--- config.mk ---
export PLATFORM = asap7
export DESIGN_NAME = mem_stage_lsu_flat
export DESIGN_NICKNAME = d
export VERILOG_FILES = /design/src/rtl/mem_stage_lsu_if.sv /design/src/rtl/mem_stage_lsu.sv /design/src/flat_wrapper.sv
export SDC_FILE = /design/constraint.sdc
export NUM_CORES = 1
export LEC_CHECK = 0
export BUFFER_PORTS_ARGS = -buffer_cell BUFx3_ASAP7_75t_R
export CORE_UTILIZATION = 51
export CORNER = TC
export CTS_BUF_LIST = BUFx16f_ASAP7_75t_R
export CTS_CLUSTER_DIAMETER = 20
export DETAILED_ROUTE_END_ITERATION = 8
export GPL_ROUTABILITY_DRIVEN = 0
export GPL_TIMING_DRIVEN = 0
export PLACE_DENSITY_LB_ADDON = 0.08
export SETUP_SLACK_MARGIN = 2.0
export SLEW_MARGIN = 25
export SYNTH_ARGS = -nofsm -noshare
export SYNTH_HDL_FRONTEND = slang
export SYNTH_SLANG_ARGS = --single-unit
--- constraint.sdc ---
# times in ps, capacitances in fF
create_clock -name clk -period 304 [get_ports clk]
set_input_delay 15.2 -clock clk [delete_from_list [all_inputs] [get_ports clk]]
set_output_delay 15.2 -clock clk [all_outputs]
set_load 10 [all_outputs]
--- src/rtl/mem_stage_lsu_if.sv ---
// mem_stage_lsu_if: AHB-Lite data-port bundle between the memory stage (master)
// and the data memory / interconnect (slave).
//   haddr, htrans, hwrite, hsize, hwdata : master -> slave
//   hrdata, hready, hresp                : slave  -> master
interface mem_stage_lsu_if #(
  parameter int XLEN = 32
);
  logic [XLEN-1:0] haddr;
  logic [1:0]      htrans;
  logic            hwrite;
  logic [2:0]      hsize;
  logic [XLEN-1:0] hwdata;
  logic [XLEN-1:0] hrdata;
  logic            hready;
  logic            hresp;

  modport master (
    output haddr, htrans, hwrite, hsize, hwdata,
    input  hrdata, hready, hresp
  );

  modport slave (
    input  haddr, htrans, hwrite, hsize, hwdata,
    output hrdata, hready, hresp
  );
endinterface

--- src/rtl/mem_stage_lsu.sv ---
// mem_stage_lsu: memory pipeline stage. Takes the execute result, or performs a
// byte/half/word load/store as an AHB-Lite master, and emits a registered
// writeback bundle.
//
// Ports:
//   clk, rst          clock, synchronous active-high reset
//   in_valid/in_ready execute -> mem handshake. A transfer happens on a rising
//                     edge where in_valid & in_ready are both 1; in_valid may
//                     be held with changing payload, in_ready is high only in
//                     IDLE and does not depend on in_valid.
//   in_*              instruction payload (load/store flags, size, sign, address,
//                     store data, execute result, destination register)
//   ahb               AHB-Lite master port (see mem_stage_lsu_if)
//   wb_valid/rd/data  one-cycle writeback pulse to the register file
//   misalign_err      one-cycle pulse, misaligned access rejected
//   bus_err           one-cycle pulse, AHB ERROR response received
//   state_dbg         current FSM state (0=IDLE, 1=ADDR, 2=DATA)
module mem_stage_lsu #(
  parameter int XLEN = 32,
  parameter int RD_W = 5
) (
  input  logic            clk,
  input  logic            rst,
  input  logic            in_valid,
  output logic            in_ready,
  input  logic            in_load,
  input  logic            in_store,
  input  logic [1:0]      in_size,
  input  logic            in_unsigned,
  input  logic [XLEN-1:0] in_addr,
  input  logic [XLEN-1:0] in_wdata,
  input  logic [XLEN-1:0] in_ex_res,
  input  logic [RD_W-1:0] in_rd,
  mem_stage_lsu_if.master ahb,
  output logic            wb_valid,
  output logic [RD_W-1:0] wb_rd,
  output logic [XLEN-1:0] wb_data,
  output logic            misalign_err,
  output logic            bus_err,
  output logic [1:0]      state_dbg
);

  typedef enum logic [1:0] {
    S_IDLE = 2'd0,
    S_ADDR = 2'd1,
    S_DATA = 2'd2
  } state_t;

  localparam logic [1:0] HTRANS_IDLE   = 2'b00;
  localparam logic [1:0] HTRANS_NONSEQ = 2'b10;

  state_t state, state_nxt;

  // Latched access, held stable for the whole address and data phases.
  logic [XLEN-1:0] addr_q;
  logic [1:0]      size_q;
  logic            write_q;
  logic            unsigned_q;
  logic [RD_W-1:0] rd_q;
  logic [XLEN-1:0] wdata_q;

  logic            accept;
  logic            is_mem;
  logic [1:0]      size_eff;
  logic            misaligned;
  logic            start_mem;
  logic [XLEN-1:0] wdata_rep;
  logic [7:0]      load_byte;
  logic [15:0]     load_half;
  logic [XLEN-1:0] load_data;

  // Request decode
  assign accept   = in_valid & in_ready;
  assign is_mem   = in_load | in_store;
  // Size 3 is illegal; handle it exactly like a word access.
  assign size_eff = (in_size == 2'd3) ? 2'd2 : in_size;

  always_comb begin
    misaligned = 1'b0;
    if (is_mem) begin
      case (size_eff)
        2'd1:    misaligned = in_addr[0];
        2'd2:    misaligned = |in_addr[1:0];
        default: misaligned = 1'b0;
      endcase
    end
  end

  assign start_mem = accept & is_mem & ~misaligned;

  // Store data replicated across all byte lanes so the slave can pick the lane
  // addressed by haddr[1:0] without any shifting.
  always_comb begin
    case (size_eff)
      2'd0:    wdata_rep = {4{in_wdata[7:0]}};
      2'd1:    wdata_rep = {2{in_wdata[15:0]}};
      default: wdata_rep = in_wdata;
    endcase
  end

  // Load lane extraction
  assign load_byte = ahb.hrdata[{addr_q[1:0], 3'b000} +: 8];
  assign load_half = ahb.hrdata[{addr_q[1], 4'b0000} +: 16];

  always_comb begin
    case (size_q)
      2'd0:    load_data = unsigned_q ? {24'd0, load_byte} : {{24{load_byte[7]}}, load_byte};
      2'd1:    load_data = unsigned_q ? {16'd0, load_half} : {{16{load_half[15]}}, load_half};
      default: load_data = ahb.hrdata;
    endcase
  end

  // FSM: state register
  always_ff @(posedge clk) begin
    if (rst) state <= S_IDLE;
    else     state <= state_nxt;
  end

  // FSM: next state
  always_comb begin
    state_nxt = state;
    case (state)
      S_IDLE:  if (start_mem) state_nxt = S_ADDR;
      S_ADDR:  if (ahb.hready) state_nxt = S_DATA;
      // hresp during hready=0 is the first cycle of a two-cycle ERROR; only
      // the hready=1 cycle ends the data phase.
      S_DATA:  if (ahb.hready) state_nxt = S_IDLE;
      default: state_nxt = S_IDLE;
    endcase
  end

  // FSM: outputs
  always_comb begin
    in_ready    = (state == S_IDLE);
    ahb.htrans  = (state == S_ADDR) ? HTRANS_NONSEQ : HTRANS_IDLE;
    ahb.hwrite  = (state == S_ADDR) & write_q;
    ahb.haddr   = addr_q;
    ahb.hsize   = {1'b0, size_q};
    ahb.hwdata  = wdata_q;
    state_dbg   = state;
  end

  // Access latch and writeback / error pulses
  always_ff @(posedge clk) begin
    if (rst) begin
      addr_q       <= '0;
      size_q       <= '0;
      write_q      <= 1'b0;
      unsigned_q   <= 1'b0;
      rd_q         <= '0;
      wdata_q      <= '0;
      wb_valid     <= 1'b0;
      wb_rd        <= '0;
      wb_data      <= '0;
      misalign_err <= 1'b0;
      bus_err      <= 1'b0;
    end else begin
      wb_valid     <= 1'b0;
      misalign_err <= 1'b0;
      bus_err      <= 1'b0;

      if (accept) begin
        if (!is_mem) begin
          wb_valid <= |in_rd;
          wb_rd    <= in_rd;
          wb_data  <= in_ex_res;
        end else if (misaligned) begin
          misalign_err <= 1'b1;
        end else begin
          addr_q     <= in_addr;
          size_q     <= size_eff;
          write_q    <= in_store;
          unsigned_q <= in_unsigned;
          rd_q       <= in_rd;
          wdata_q    <= wdata_rep;
        end
      end

      if (state == S_DATA && ahb.hready) begin
        if (ahb.hresp) begin
          bus_err <= 1'b1;
        end else if (!write_q) begin
          wb_valid <= |rd_q;
          wb_rd    <= rd_q;
          wb_data  <= load_data;
        end
      end
    end
  end

endmodule

--- src/flat_wrapper.sv ---
// flat-port wrapper written by rule: the top's interface ports become plain ports
module mem_stage_lsu_flat 
#(
  parameter int XLEN = 32,
  parameter int RD_W = 5
)
  (clk, rst, in_valid, in_ready, in_load, in_store, in_size, in_unsigned, in_addr, in_wdata, in_ex_res, in_rd, wb_valid, wb_rd, wb_data, misalign_err, bus_err, state_dbg, ahb_haddr, ahb_htrans, ahb_hwrite, ahb_hsize, ahb_hwdata, ahb_hrdata, ahb_hready, ahb_hresp);
  mem_stage_lsu_if #(.XLEN(XLEN)) ahb_i ();
  input  logic clk;
  input  logic rst;
  input  logic in_valid;
  output logic in_ready;
  input  logic in_load;
  input  logic in_store;
  input  logic [1:0] in_size;
  input  logic in_unsigned;
  input  logic [XLEN-1:0] in_addr;
  input  logic [XLEN-1:0] in_wdata;
  input  logic [XLEN-1:0] in_ex_res;
  input  logic [RD_W-1:0] in_rd;
  output logic wb_valid;
  output logic [RD_W-1:0] wb_rd;
  output logic [XLEN-1:0] wb_data;
  output logic misalign_err;
  output logic bus_err;
  output logic [1:0] state_dbg;
  output wire logic [$bits(ahb_i.haddr)-1:0] ahb_haddr;
  output wire logic [$bits(ahb_i.htrans)-1:0] ahb_htrans;
  output wire logic [$bits(ahb_i.hwrite)-1:0] ahb_hwrite;
  output wire logic [$bits(ahb_i.hsize)-1:0] ahb_hsize;
  output wire logic [$bits(ahb_i.hwdata)-1:0] ahb_hwdata;
  input wire logic [$bits(ahb_i.hrdata)-1:0] ahb_hrdata;
  input wire logic [$bits(ahb_i.hready)-1:0] ahb_hready;
  input wire logic [$bits(ahb_i.hresp)-1:0] ahb_hresp;
  assign ahb_haddr = ahb_i.haddr;
  assign ahb_htrans = ahb_i.htrans;
  assign ahb_hwrite = ahb_i.hwrite;
  assign ahb_hsize = ahb_i.hsize;
  assign ahb_hwdata = ahb_i.hwdata;
  assign ahb_i.hrdata = ahb_hrdata;
  assign ahb_i.hready = ahb_hready;
  assign ahb_i.hresp = ahb_hresp;
  mem_stage_lsu #(.XLEN(XLEN), .RD_W(RD_W)) u_core (.clk(clk), .rst(rst), .in_valid(in_valid), .in_ready(in_ready), .in_load(in_load), .in_store(in_store), .in_size(in_size), .in_unsigned(in_unsigned), .in_addr(in_addr), .in_wdata(in_wdata), .in_ex_res(in_ex_res), .in_rd(in_rd), .ahb(ahb_i), .wb_valid(wb_valid), .wb_rd(wb_rd), .wb_data(wb_data), .misalign_err(misalign_err), .bus_err(bus_err), .state_dbg(state_dbg));
endmodule
# --- Word-level counts from Yosys, hierarchy flattened ---
# Index checks and enable logic that the tools add are counted.
classes:
  eq_ne: 9
  n_reduce_logical: 11
  mux: 29
  n_shift: 2
  n_bitwise: 9
ops:
  columns: ["cell", "n"]
  rows:
  - ["$mux 32", 7]
  - ["$pmux 32 s2", 2]
  - ["$shiftx 32x6->16", 1]
  - ["$shiftx 32x6->8", 1]
  - ["$mux 5", 5]
  - ["$mux 2", 5]
  - ["$reduce_or 5->1", 2]
  - ["$mux 1", 8]
  - ["$eq 2x1->1 const B", 3]
  - ["$eq 2x2->1 const B", 3]
  - ["$logic_not 2->1", 3]
  - ["$ne 2x2->1 const B", 3]
  - ["$pmux 2 s3", 1]
  - ["$reduce_and 3->1", 2]
  - ["$and 1x1->1", 4]
  - ["$not 1->1", 4]
  - ["$reduce_or 2->1", 2]
  - ["$reduce_or 3->1", 1]
  - ["$pmux 1 s2", 1]
  - ["$logic_and 1x1->1", 1]
  - ["$or 1x1->1", 1]
word_totals:
  ff_bits: 115
  output_inout_bits: 113
  in_bits: 143
  wordCells: 72

# --- Longest topological paths before layout ---
# Gate-level depths: netlist of the first run.
logic_depth:
  depth_word: 9
  depth_mapped: 8
  ltp_nobuf: 5

# --- Least setup slack after synthesis of the first run ---
# Ideal clock, no wire load.
synth_timing:
  kind: "reg2reg"
  start: "register u_core.addr_q[0], in the netlist u_core.ahb.haddr[0]"
  end: "register u_core.wb_data[21]"
  n_path_buf: 2
  t_arrival_ps: 257.0
  slack_ps: 26.7
  period_less_slack_ps: 277.3
  setup_time_ps: 20.4
  path_stages_with_launch: 8
  required_time_ps: 283.6
  cell_sequence: "DFFHQNx1 > INVx2 > OA211x2 > OR4x1 > AND3x1 > BUFx6f > BUFx12f > AOI211x1"
synth_between:
  elab_chain_cells: 6
synth_lines:
  columns: ["item", "line_no", "text"]
  rows:
  - ["start, declared", "mem_stage_lsu.sv:55", "logic [XLEN-1:0] addr_q;"]
  - ["start signal, assigned", "mem_stage_lsu.sv:170", "addr_q <= in_addr;"]
  - ["$shiftx 32x6->8", "mem_stage_lsu.sv:102", "assign load_byte = ahb.hrdata[{addr_q[1:0], 3'b000} +: 8];"]
  - ["$mux 32", "mem_stage_lsu.sv:107", "2'd0: load_data = unsigned_q ? {24'd0, load_byte} : {{24{load_byte[7]}}, load_byte};"]
  - ["$pmux 32 s2", "mem_stage_lsu.sv:106", "case (size_q)"]
  - ["$mux 32", "mem_stage_lsu.sv:182", "end else if (!write_q) begin"]
  - ["$mux 32", "mem_stage_lsu.sv:180", "if (ahb.hresp) begin"]
  - ["$mux 32", "mem_stage_lsu.sv:179", "if (state == S_DATA && ahb.hready) begin"]
  - ["end signal, assigned", "mem_stage_lsu.sv:166", "wb_data <= in_ex_res;"]
  - ["end signal, assigned", "mem_stage_lsu.sv:185", "wb_data <= load_data;"]
  - ["end, declared", "mem_stage_lsu.sv:37", "output logic [XLEN-1:0] wb_data,"]
# No other way between the ends.
# A chain may end at the register's enable or synchronous reset.

# --- Final worst setup path of the first run ---
layout_timing:
  start: "register u_core.state[0], in the netlist u_core.state_dbg[0]"
  end: "register u_core.wdata_q[23], in the netlist u_core.ahb.hwdata[23]"
layout_between:
  elab_chain_cells: 3
layout_lines:
  columns: ["item", "line_no", "text"]
  rows:
  - ["start, declared", "mem_stage_lsu.sv:52", "state_t state, state_nxt;"]
  - ["start signal, assigned", "mem_stage_lsu.sv:116", "else state <= state_nxt;"]
  - ["$logic_not 2->1", "mem_stage_lsu.sv:134", "in_ready = (state == S_IDLE);"]
  - ["$and 1x1->1", "mem_stage_lsu.sv:73", "assign accept = in_valid & in_ready;"]
  - ["$reduce_and 3->1 (no line)", null, null]
  - ["end signal, assigned", "mem_stage_lsu.sv:175", "wdata_q <= wdata_rep;"]
  - ["end, declared", "mem_stage_lsu.sv:60", "logic [XLEN-1:0] wdata_q;"]
# No other way between the ends.

==> summary.txt, run 1 <==
Timing
  – Final Skew: 5.499 ps
  – Fin. Hold Viols: 0
  – Pins Over Slew Limit: 0
  – Period utilization: 95.98%
  – Worst rel slew slack: 79.72%
  – Tmin final: 291.8 ps
  – Fmax: 3427 MHz
  – Worst-Margin Slew: 64.90 ps
  – RSZ-0062 raised after global routing: true
  – Final setup violation count: 0

Synthesis
  – Number of synthesized register bits: 115
  – Most area-consuming cells after synthesis: DFFHQNx1 38%, OA211x2 15%, AO21x1 10%
  – Asr flop ratio synth: 0%
  – Area fraction in compound gates after synthesis: 36.69%
  – Dominant synthesized flop cell: DFFHQNx1
  – Yosys top cell by area: DFFHQNx1
  – Top cell type's share of synthesized area: 38.13%
  – Largest family of logic cells by synthesized area: compound AO/OA/AOI/OAI gates
  – Post-synthesis cell type count: 29
  – Syn Inst Count: 715
  – Sequential cell area fraction in the yosys report: 38.13%
  – Fraction of the mapped netlist area in adder cells: 0%
  – Synth Cell Area: 87.95 um^2
  – YS warnings: 1
  – Xor and xnor fraction of the mapped netlist area: 0%
  – Post-synthesis simple-gate area fraction: 13.40%
  – Syn_area_per_cell: 0.1230 um^2

Die
  – Placeable Area: 169.4 um^2
  – Row Count: 48
  – Die height: 15.13 um
  – Initial core utilization: 51.93%
  – Die Footprint: 228.9 um^2
  – # IOs: 256
  – Die Wd: 15.13 um

Setup path
  – Top delay family on crit path: compound AO/OA/AOI/OAI gates
  – CP Max Fanout: 10
  – Critical path class: reg -> reg
  – Stages on the worst setup path: 6
  – Worst Path Buf+Inv: 2
  – R2R Path Start: u_core.state_dbg[0]$_SDFFE_PP0P_
  – Critical path origin: u_core.state_dbg[0]$_SDFFE_PP0P_
  – Critical Path, Cell by Cell: AND3x2 -> OA21x2 -> BUFx3 -> BUFx3 -> AO21x1 -> OA211x2
  – FF-to-FF path depth: 6
  – Worst endpoint data arrival time: 335 ps
  – Worst setup SP type: flop
  – CP max stage delay: 69 ps
  – CP most frequent cell: BUFx3
  – CP endpoint kind: flop
  – Worst Path Required: 347 ps
  – CP max-delay cell: DFFHQNx2

Drt
  – Wire per inst: 2.128 um
  – Vias: 8152
  – DR DRC count: 0
  – Drt pass-1 iters: 4
  – Initial DRC Count: 145
  – DRT antenna net count: 0
  – Post-Route WL: 2494 um
  – Via-to-Cell Ratio: 6.956

GRT
  – Vias in the first global route: 7602
  – Gr usage total: 13.14%
  – Grt total ovfl: 0
  – First-pass GRT wire length: 3788 um
  – Largest net degree at the start of global routing: 17

Finish
  – Final net count: 1206
  – Finished Core Util: 74.11%
  – Fill count: 887
  – Synthesis-to-layout area growth: 42.72%
  – Antenna fix cells: 0
  – Share of layout cells above drive strength 1: 54.55%

Pwr
  – Maximum vdd drop: 5164 uV
  – Pwr per Cell Area: 12830 nW/um^2
  – Power consumption: 1.611 mW
  – Leakage: 126.5 nW

Min path
  – Hold WC Path Type: in -> reg
  – Hold depth: 4
  – Hold Startpoint: in_ex_res[17]

CTS
  – Later-pin clock latency in the skew report: 59 ps
  – Root Driver: BUFx16f
  – Clock-pin slew on the worst setup and hold paths: 11 ps
  – Cts bufs inserted: 17
  – Max Root-Sink Buffers: 2
  – H-Tree Depth: 4
  – Setup Fix Bufs, Post-CTS: 0
  – CTS tree: done
  – Total clock sinks: 115

Placed design
  – Post-DP HPWL: 1878 um
  – Port Buffers: 252

Status
  – Status: completed

Run
  – Max Cap Viol: 0
placed cells by master (no fill, tap or decap), drive strengths merged:
cell      n
AND2     31
AND3     18
AND4      1
AND5      3
AO21    103
AO221    12
AOI21     1
AOI211   27
AOI22     7
AOI221    1
BUF     411
DFFHQN  115
INV     131
NAND2    59
NOR2      8
OA21     13
OA211   115
OAI21     6
OR2       1
OR3       8
OR4       2
OR5       1
TIELO     2
cells in the mapped netlist (2+ instances only):
library cell	count
AO221x1	12
AND5x1	3
OA211x2	115
OAI21x1	6
INVx2	3
BUFx2	50
AOI211x1	27
AO21x1	103
AND3x1	17
BUFx6f	2
NAND2x1	58
BUFx3	10
NOR2x1	8
DFFHQNx1	115
AND2x2	31
INVx1	116
OA21x2	13
OR3x1	8
AOI22x1	7
OR4x1	2
kinds of logic after synthesis:
kind of cell | Yosys count
flops | 115
buf+inv | 182
simple gates | 132
compound gates | 285
other cells | 1
path summary, 6_finish.rpt:
check                                                           to  slack [ps]
worst max register to register  u_core.ahb.hwdata[23]$_SDFFE_PP0P_          12
worst max-delay path            u_core.ahb.hwdata[23]$_SDFFE_PP0P_          12
worst min-delay path                 u_core.wb_data[17]$_SDFF_PP0_           1
worst min register to register       u_core.wb_data[29]$_SDFF_PP0_          76
layout make-up:
| cell class | instances | area (um^2) | share of cell area, % |
|---|---|---|---|
| inverters | 119 | 5.249 | 4.182 |
| well taps | 96 | 2.799 | 2.230 |
| repair buffers | 328 | 27.59 | 21.98 |
| clock buffers | 20 | 6.415 | 5.111 |
| flip-flops and latches | 115 | 33.55 | 26.73 |
| clock inverters | 12 | 0.6998 | 0.5576 |
| plain buffers | 63 | 5.088 | 4.054 |
| tie cells | 2 | 0.08748 | 0.06969 |
| multi-input cells | 417 | 44.05 | 35.09 |
tightest hold or removal path, cell delays in order:
cell and delay (ps):
BUFx3 14, NAND2x1 9, OA211x2 23, AOI211x1 10
sequential cells by signal, summed over array words and instances, names as in the netlist:
name	flops
u_core.size_q	2
u_core.misalign_err	1
u_core.ahb.haddr	32
u_core.ahb.hwdata	32
u_core.unsigned_q	1
u_core.bus_err	1
u_core.wb_data	32
u_core.rd_q	5
u_core.write_q	1
u_core.state_dbg	2
u_core.wb_valid	1
u_core.wb_rd	5
metal layers:
metal  routed length, um  global-route usage [%]  up-vias  part of all wire [%]
M1                     -                       -     3171                     -
M2                   859                   27.58     4196                    34
M3                  1167                   25.71      630                    47
M4                   336                   5.960      155                    13
M5                   130                   5.086        0                   5.2
M6                     0                       0        0                     0
M7                     0                       0        -                     0
power breakdown:
| group | internal [mW] | switching, mW |
|---|---|---|
| Clock | 0.457 | 0.224 |
| Combinational | 0.184 | 0.239 |
| Sequential | 0.497 | 0.0113 |
| Total | 1.14 | 0.474 |
what timing repair did:
item,4_1_cts,5_1_grt
gates cloned,0,0
resized for setup,1,1
pin swaps,0,0
hold buffers,76,0
setup endpoints to repair,7,9
hold endpoints to repair,74,0
through the flow:
step / setup slack (ps) / std cells / area (um^2) / hold slack, ps / TNS, ps
2_1_floorplan: 26.68 / 716 / 87.99 / 24.80 / 0
3_3_place_gp: -0.002165 / 1064 / 112.8 / 45.34 / -0.002165
3_5_place_dp: -0.9305 / 1064 / 112.8 / 45.36 / -1.221
4_1_cts: 6.280 / 1172 / 125.5 / 0.2917 / 0
5_1_grt: 1.790 / 1172 / 125.5 / 1.180 / 0
6_report: 12.22 / 1172 / 125.5 / 1.134 / 0
(Power assumes the default switching activity.)
==> run 2, diff against run 1 <==
--- a/config.mk
+++ b/config.mk
@@ -9,11 +9,10 @@
 export CORE_UTILIZATION = 51
 export CORNER = TC
 export CTS_BUF_LIST = BUFx16f_ASAP7_75t_R
-export CTS_CLUSTER_DIAMETER = 20
+export CTS_CLUSTER_DIAMETER = 50
 export DETAILED_ROUTE_END_ITERATION = 8
 export GPL_ROUTABILITY_DRIVEN = 0
-export GPL_TIMING_DRIVEN = 0
-export PLACE_DENSITY_LB_ADDON = 0.08
+export PLACE_DENSITY = 0.82
 export SETUP_SLACK_MARGIN = 2.0
 export SLEW_MARGIN = 25
 export SYNTH_ARGS = -nofsm -noshare
==> summary.txt, run 2 (synthesis results as in run 1) <==
Setup path
  – Worst endpoint data arrival time: 277 ps
  – Crit path capture: ahb_hsize[1]
  – Critical path class: reg -> out
  – Top delay family on crit path: buffers and inverters
  – CP most frequent cell: BUFx3
  – FF-to-FF path depth: 6
  – Critical Path, Cell by Cell: INVx2 -> BUFx3 -> BUFx3
  – R2R Setup Slk: 13 ps
  – R2R Path Start: u_core.state_dbg[0]$_SDFFE_PP0P_
  – Reg2reg end: u_core.wb_data[9]$_SDFF_PP0_
  – CP endpoint kind: output pin
  – Worst Path Required: 289 ps
  – Worst setup SP type: flop
  – Stages on the worst setup path: 3
  – CP max-delay cell: DFFHQNx1
  – CP max stage delay: 85 ps
  – Critical path origin: u_core.size_q[1]$_SDFFE_PP0P_
  – CP Max Fanout: 27
  – Worst Path Buf+Inv: 3

GRT
  – Gr usage total: 12.60%
  – Vias in the first global route: 7449
  – First-pass GRT wire length: 3690 um
  – Grt total ovfl: 0
  – Largest net degree at the start of global routing: 70

Min path
  – Hold Startpoint: in_ex_res[31]
  – Hold WC Path Type: in -> reg

Pwr
  – Maximum vdd drop: 4758 uV
  – Leakage: 122.1 nW
  – Pwr per Cell Area: 12480 nW/um^2
  – Power consumption: 1.524 mW

CTS
  – H-Tree Depth: 4
  – Later-pin clock latency in the skew report: 57 ps
  – Root Driver: BUFx16f
  – Cts bufs inserted: 17
  – Clock-pin slew on the worst setup and hold paths: 10 ps
  – CTS tree: done
  – Max Root-Sink Buffers: 2
  – Total clock sinks: 115

Drt
  – Wire per inst: 2.124 um
  – Via-to-Cell Ratio: 7.037
  – DRT antenna net count: 0
  – Vias: 7931
  – DR DRC count: 0
  – M3 WL: 1040 um
  – Initial DRC Count: 230
  – Post-Route WL: 2394 um
  – Drt pass-1 iters: 4
  – M4 wire length: 411 um
  – M2 Wirelength: 821 um

Die
  – # IOs: 256
  – Row Count: 48
  – Die height: 15.13 um
  – Die Footprint: 228.9 um^2
  – Initial core utilization: 51.93%
  – Die Wd: 15.13 um
  – Placeable Area: 169.4 um^2

Finish
  – Most frequent cells in the layout: 268 x BUFx3, 118 x INVx1, 115 x OA211x2, 115 x DFFHQNx1, 103 x AO21x1
  – Non-filler cells, final: 1127
  – Antenna fix cells: 0
  – Final net count: 1164
  – Synthesis-to-layout area growth: 38.84%
  – Commonest non-fill, non-tap cell in the layout: BUFx3
  – Share of layout cells above drive strength 1: 52.57%

Timing
  – Period utilization: 96.07%
  – Fmax: 3424 MHz
  – Tmin final: 292.0 ps
  – Setup TNS: 0 ps
  – Fin. Hold Viols: 0
  – Hold slack final: 2.367 ps
  – Final Skew: 4.973 ps
  – Final setup violation count: 0
  – RSZ-0062 raised after global routing: false
  – Worst rel slew slack: 60.20%
  – Worst setup margin: 11.96 ps
  – Worst-Margin Slew: 127.4 ps
  – Pins Over Slew Limit: 0

Run
  – Max Cap Viol: 0

Placed design
  – Placed cells: 1022
  – Port Buffers: 253
  – Setup slack at placement: 6.548 ps
  – Post-DP HPWL: 1674 um

Status
  – Status: completed
==> run 2: power by group <==
| group | total (mW) | internal, mW | leakage [nW] | switching [mW] |
|---|---|---|---|---|
| Combinational | 0.414 | 0.180 | 87.2 | 0.234 |
| Sequential | 0.510 | 0.497 | 25.7 | 0.0132 |
| Clock | 0.600 | 0.389 | 9.29 | 0.211 |
| Total | 1.52 | 1.07 | 122 | 0.458 |
==> run 2: worst min path at each step <==
| stage | slack, ps | cells past startpoint | to |
|---|---|---|---|
| floorplan | 25 | 1 | u_core.bus_err$_SDFF_PP0_ |
| global placement | 45 | 2 | u_core.bus_err$_SDFF_PP0_ |
| detailed placement | 45 | 2 | u_core.bus_err$_SDFF_PP0_ |
| CTS | 0.7 | 4 | u_core.wb_data[31]$_SDFF_PP0_ |
| global route | 2 | 4 | u_core.wb_data[11]$_SDFF_PP0_ |
| finish | 2 | 4 | u_core.wb_data[31]$_SDFF_PP0_ |
==> run 2: repair_timing <==
action                                  CTS  global route
hold buffers                             75             0
setup buffers                             0             1
endpoints found under the hold margin    76             0
gates resized for setup                   0             2
endpoints found under the setup margin    0            34
==> run 2: final cells by class <==
class                   instances  area (um^2)
fillers                       802        47.25
multi-input cells             417        44.21
flip-flops and latches        115        33.53
clock buffers                  17        5.453
clock inverters                12       0.6853
repair buffers                349        30.08
well taps                      96        2.799
tie cells                       2      0.08748
inverters                     119        5.263
==> run 2: stage by stage <==
stage	utilization [%]	area, um^2
after CTS	71.95	121.9
final	72.10	122.1
after global routing	72.10	122.1
after global placement	65.10	110.3
after detailed placement	65.10	110.3
after floorplan	-	87.99
==> run 2: per-layer routing <==
| metal | global-route usage, % | vias to the layer above | share of wire (%) |
|---|---|---|---|
| M7 | 0 | - | 0 |
| M6 | 0 | 0 | 0 |
| M5 | 4.617 | 0 | 5.1 |
| M4 | 7.051 | 135 | 17 |
| M3 | 22.69 | 718 | 43 |
| M2 | 27.79 | 3994 | 34 |
| M1 | - | 3084 | - |
==> run 2: worst min-delay path: stages <==
cell and delay [ps]:
BUFx3 14, NAND2x1 10, OA211x2 23, AOI211x1 9
==> run 3, diff against run 2 <==
--- a/config.mk
+++ b/config.mk
@@ -6,13 +6,13 @@
 export NUM_CORES = 1
 export LEC_CHECK = 0
 export BUFFER_PORTS_ARGS = -buffer_cell BUFx3_ASAP7_75t_R
-export CORE_UTILIZATION = 51
+export CORE_UTILIZATION = 49
 export CORNER = TC
 export CTS_BUF_LIST = BUFx16f_ASAP7_75t_R
 export CTS_CLUSTER_DIAMETER = 50
 export DETAILED_ROUTE_END_ITERATION = 8
 export GPL_ROUTABILITY_DRIVEN = 0
-export PLACE_DENSITY = 0.82
+export PLACE_DENSITY_LB_ADDON = 0.1
 export SETUP_SLACK_MARGIN = 2.0
 export SLEW_MARGIN = 25
 export SYNTH_ARGS = -nofsm -noshare
==> summary.txt, run 3 (synthesis results as in run 1) <==
Status
  – Status: completed

Setup path
  – Critical path class: reg -> reg
  – FF-to-FF path depth: 6
  – R2R Path Start: u_core.state_dbg[0]$_SDFFE_PP0P_
  – R2R Setup Slk: 10 ps
  – Critical path origin: u_core.state_dbg[0]$_SDFFE_PP0P_
  – CP endpoint kind: flop
  – Worst Path Required: 348 ps
  – CP Max Fanout: 42
  – Worst setup SP type: flop
  – Worst endpoint data arrival time: 339 ps
  – Reg2reg end: u_core.wb_data[17]$_SDFF_PP0_

Pwr
  – Clk network pwr share: 40.7%
  – Maximum vdd drop: 4941 uV
  – Leakage: 123.3 nW
  – Combinational share of power: 26.5%
  – Internal power: 1.089 mW
  – Switching power: 0.4673 mW
  – Pwr per Cell Area: 12670 nW/um^2
  – Sequential power share: 32.8%
  – Switching share of power: 30.02%

Timing
  – Worst rel slew slack: 62.15%
  – Final Skew: 4.659 ps
  – Fmax: 3400 MHz
  – Final setup violation count: 0
  – Fin. Hold Viols: 0
  – Pins Over Slew Limit: 0
  – Setup TNS: 0 ps
  – Worst-Margin Slew: 121.1 ps
  – RSZ-0062 raised after global routing: false
  – Tmin final: 294.1 ps
  – Period utilization: 96.74%

CTS
  – Max Root-Sink Buffers: 2
  – Total clock sinks: 115
  – H-Tree Depth: 4
  – Cts bufs inserted: 17
  – Root Driver: BUFx16f
  – CTS tree: done
  – Setup Fix Bufs, Post-CTS: 0
  – Later-pin clock latency in the skew report: 58 ps
  – Clock-pin slew on the worst setup and hold paths: 10 ps

Die
  – Initial core utilization: 49.84%
  – Die height: 15.40 um
  – Placeable Area: 176.5 um^2
  – Die Footprint: 237.1 um^2
  – # IOs: 256
  – Die Wd: 15.40 um
  – Row Count: 49

GRT
  – Vias in the first global route: 7690
  – First-pass GRT wire length: 3739 um
  – Largest net degree at the start of global routing: 70
  – Gr usage total: 12.01%
  – Grt total ovfl: 0

Finish
  – Most frequent cells in the layout: 263 x BUFx3, 115 x INVx1, 115 x OA211x2, 113 x DFFHQNx1, 103 x AO21x1
  – Final net count: 1170
  – Fill count: 903
  – Synthesis-to-layout area growth: 39.70%
  – Commonest non-fill, non-tap cell in the layout: BUFx3
  – Antenna fix cells: 0
  – Share of layout cells above drive strength 1: 53.33%
  – Finished Core Util: 69.63%

Min path
  – Hold Startpoint: in_ex_res[10]
  – Hold endpoint: u_core.wb_data[10]$_SDFF_PP0_
  – Hold depth: 4
  – Hold WC Path Type: in -> reg

Drt
  – DRT antenna net count: 0
  – Via-to-Cell Ratio: 7.035
  – Vias: 7985
  – Drt pass-1 iters: 4
  – Wire per inst: 2.114 um
  – Initial DRC Count: 183
  – DR DRC count: 0
  – Post-Route WL: 2399 um

Run
  – Max Cap Viol: 0

Placed design
  – Post-DP HPWL: 1729 um
  – Port Buffers: 253
==> run 3: cell types whose count changed in the layout (fill, tap and decap cells not counted), moves of 2 or more <==
cell,previous run,this run
BUFx2,75,83
BUFx3,268,263
BUFx6f,5,8
INVx1,118,115
INVx3,2,5
DFFHQNx1,115,113
DFFHQNx2,0,2
INVx2,11,9
==> run 3: through the flow <==
stage	instance area, um^2	cells	hold slack (ps)	total power, mW	setup slack [ps]
finish	122.9	1135	2.195	1.557	9.899
global route	122.9	1135	1.660	1.590	2.282
CTS	122.6	1135	0.08050	1.559	8.639
detailed placement	110.1	1023	46.28	0.9134	27.36
global placement	110.1	1023	45.47	0.9104	33.87
floorplan	87.99	716	24.80	0.8057	26.68
==> run 3: critical path, cell delays in order, from the launching register on <==
cell and delay [ps]:
DFFHQNx2 69, INVx2 18, OR5x1 50, BUFx6f 30, OA211x2 58, AOI211x1 15
BUFx2 23
==> run 3: area by class of cell <==
cell class,instances,area [um^2],area share [%]
timing repair buffer,355,30.34,24.69
tie,2,0.08748,0.07120
clock inverter,11,0.7582,0.6171
multi-input combinational,417,44.22,35.99
tap,98,2.858,2.326
inverter,119,5.263,4.284
sequential,115,33.56,27.32
clock buffer,18,5.774,4.699
==> run 3: metal layers <==
metal	wire length, um	part of all wire (%)	vias up	track usage [%]
M4	314	13	151	5.950
M1	-	-	3096	-
M5	126	5.3	0	4.541
M2	828	35	4079	24.92
M3	1130	47	659	23.46
M6	0	0	0	0
M7	0	0	-	0
==> run 3: power by group through the flow <==
stage                     sequential [mW]  clock, mW  combinational (mW)
after CTS                           0.510      0.637               0.412
after global placement              0.520          0               0.391
after detailed placement            0.520          0               0.393
after global routing                0.511      0.653               0.426
after floorplan                     0.517          0               0.289
final                               0.510      0.634               0.413
==> run 3: worst max path at each step <==
stage,end,depth (start not counted)
CTS,u_core.wb_data[16]$_SDFF_PP0_,7
global placement,u_core.wb_data[6]$_SDFF_PP0_,6
detailed placement,u_core.wb_data[6]$_SDFF_PP0_,6
finish,u_core.wb_data[17]$_SDFF_PP0_,6
floorplan,u_core.wb_data[21]$_SDFF_PP0_,7
global route,u_core.wb_data[16]$_SDFF_PP0_,7
==> run 3: what timing repair did <==
item,4_1_cts,5_1_grt
gates resized for setup,0,4
setup endpoints to repair,0,9
hold buffers,83,0
hold endpoints to repair,74,0
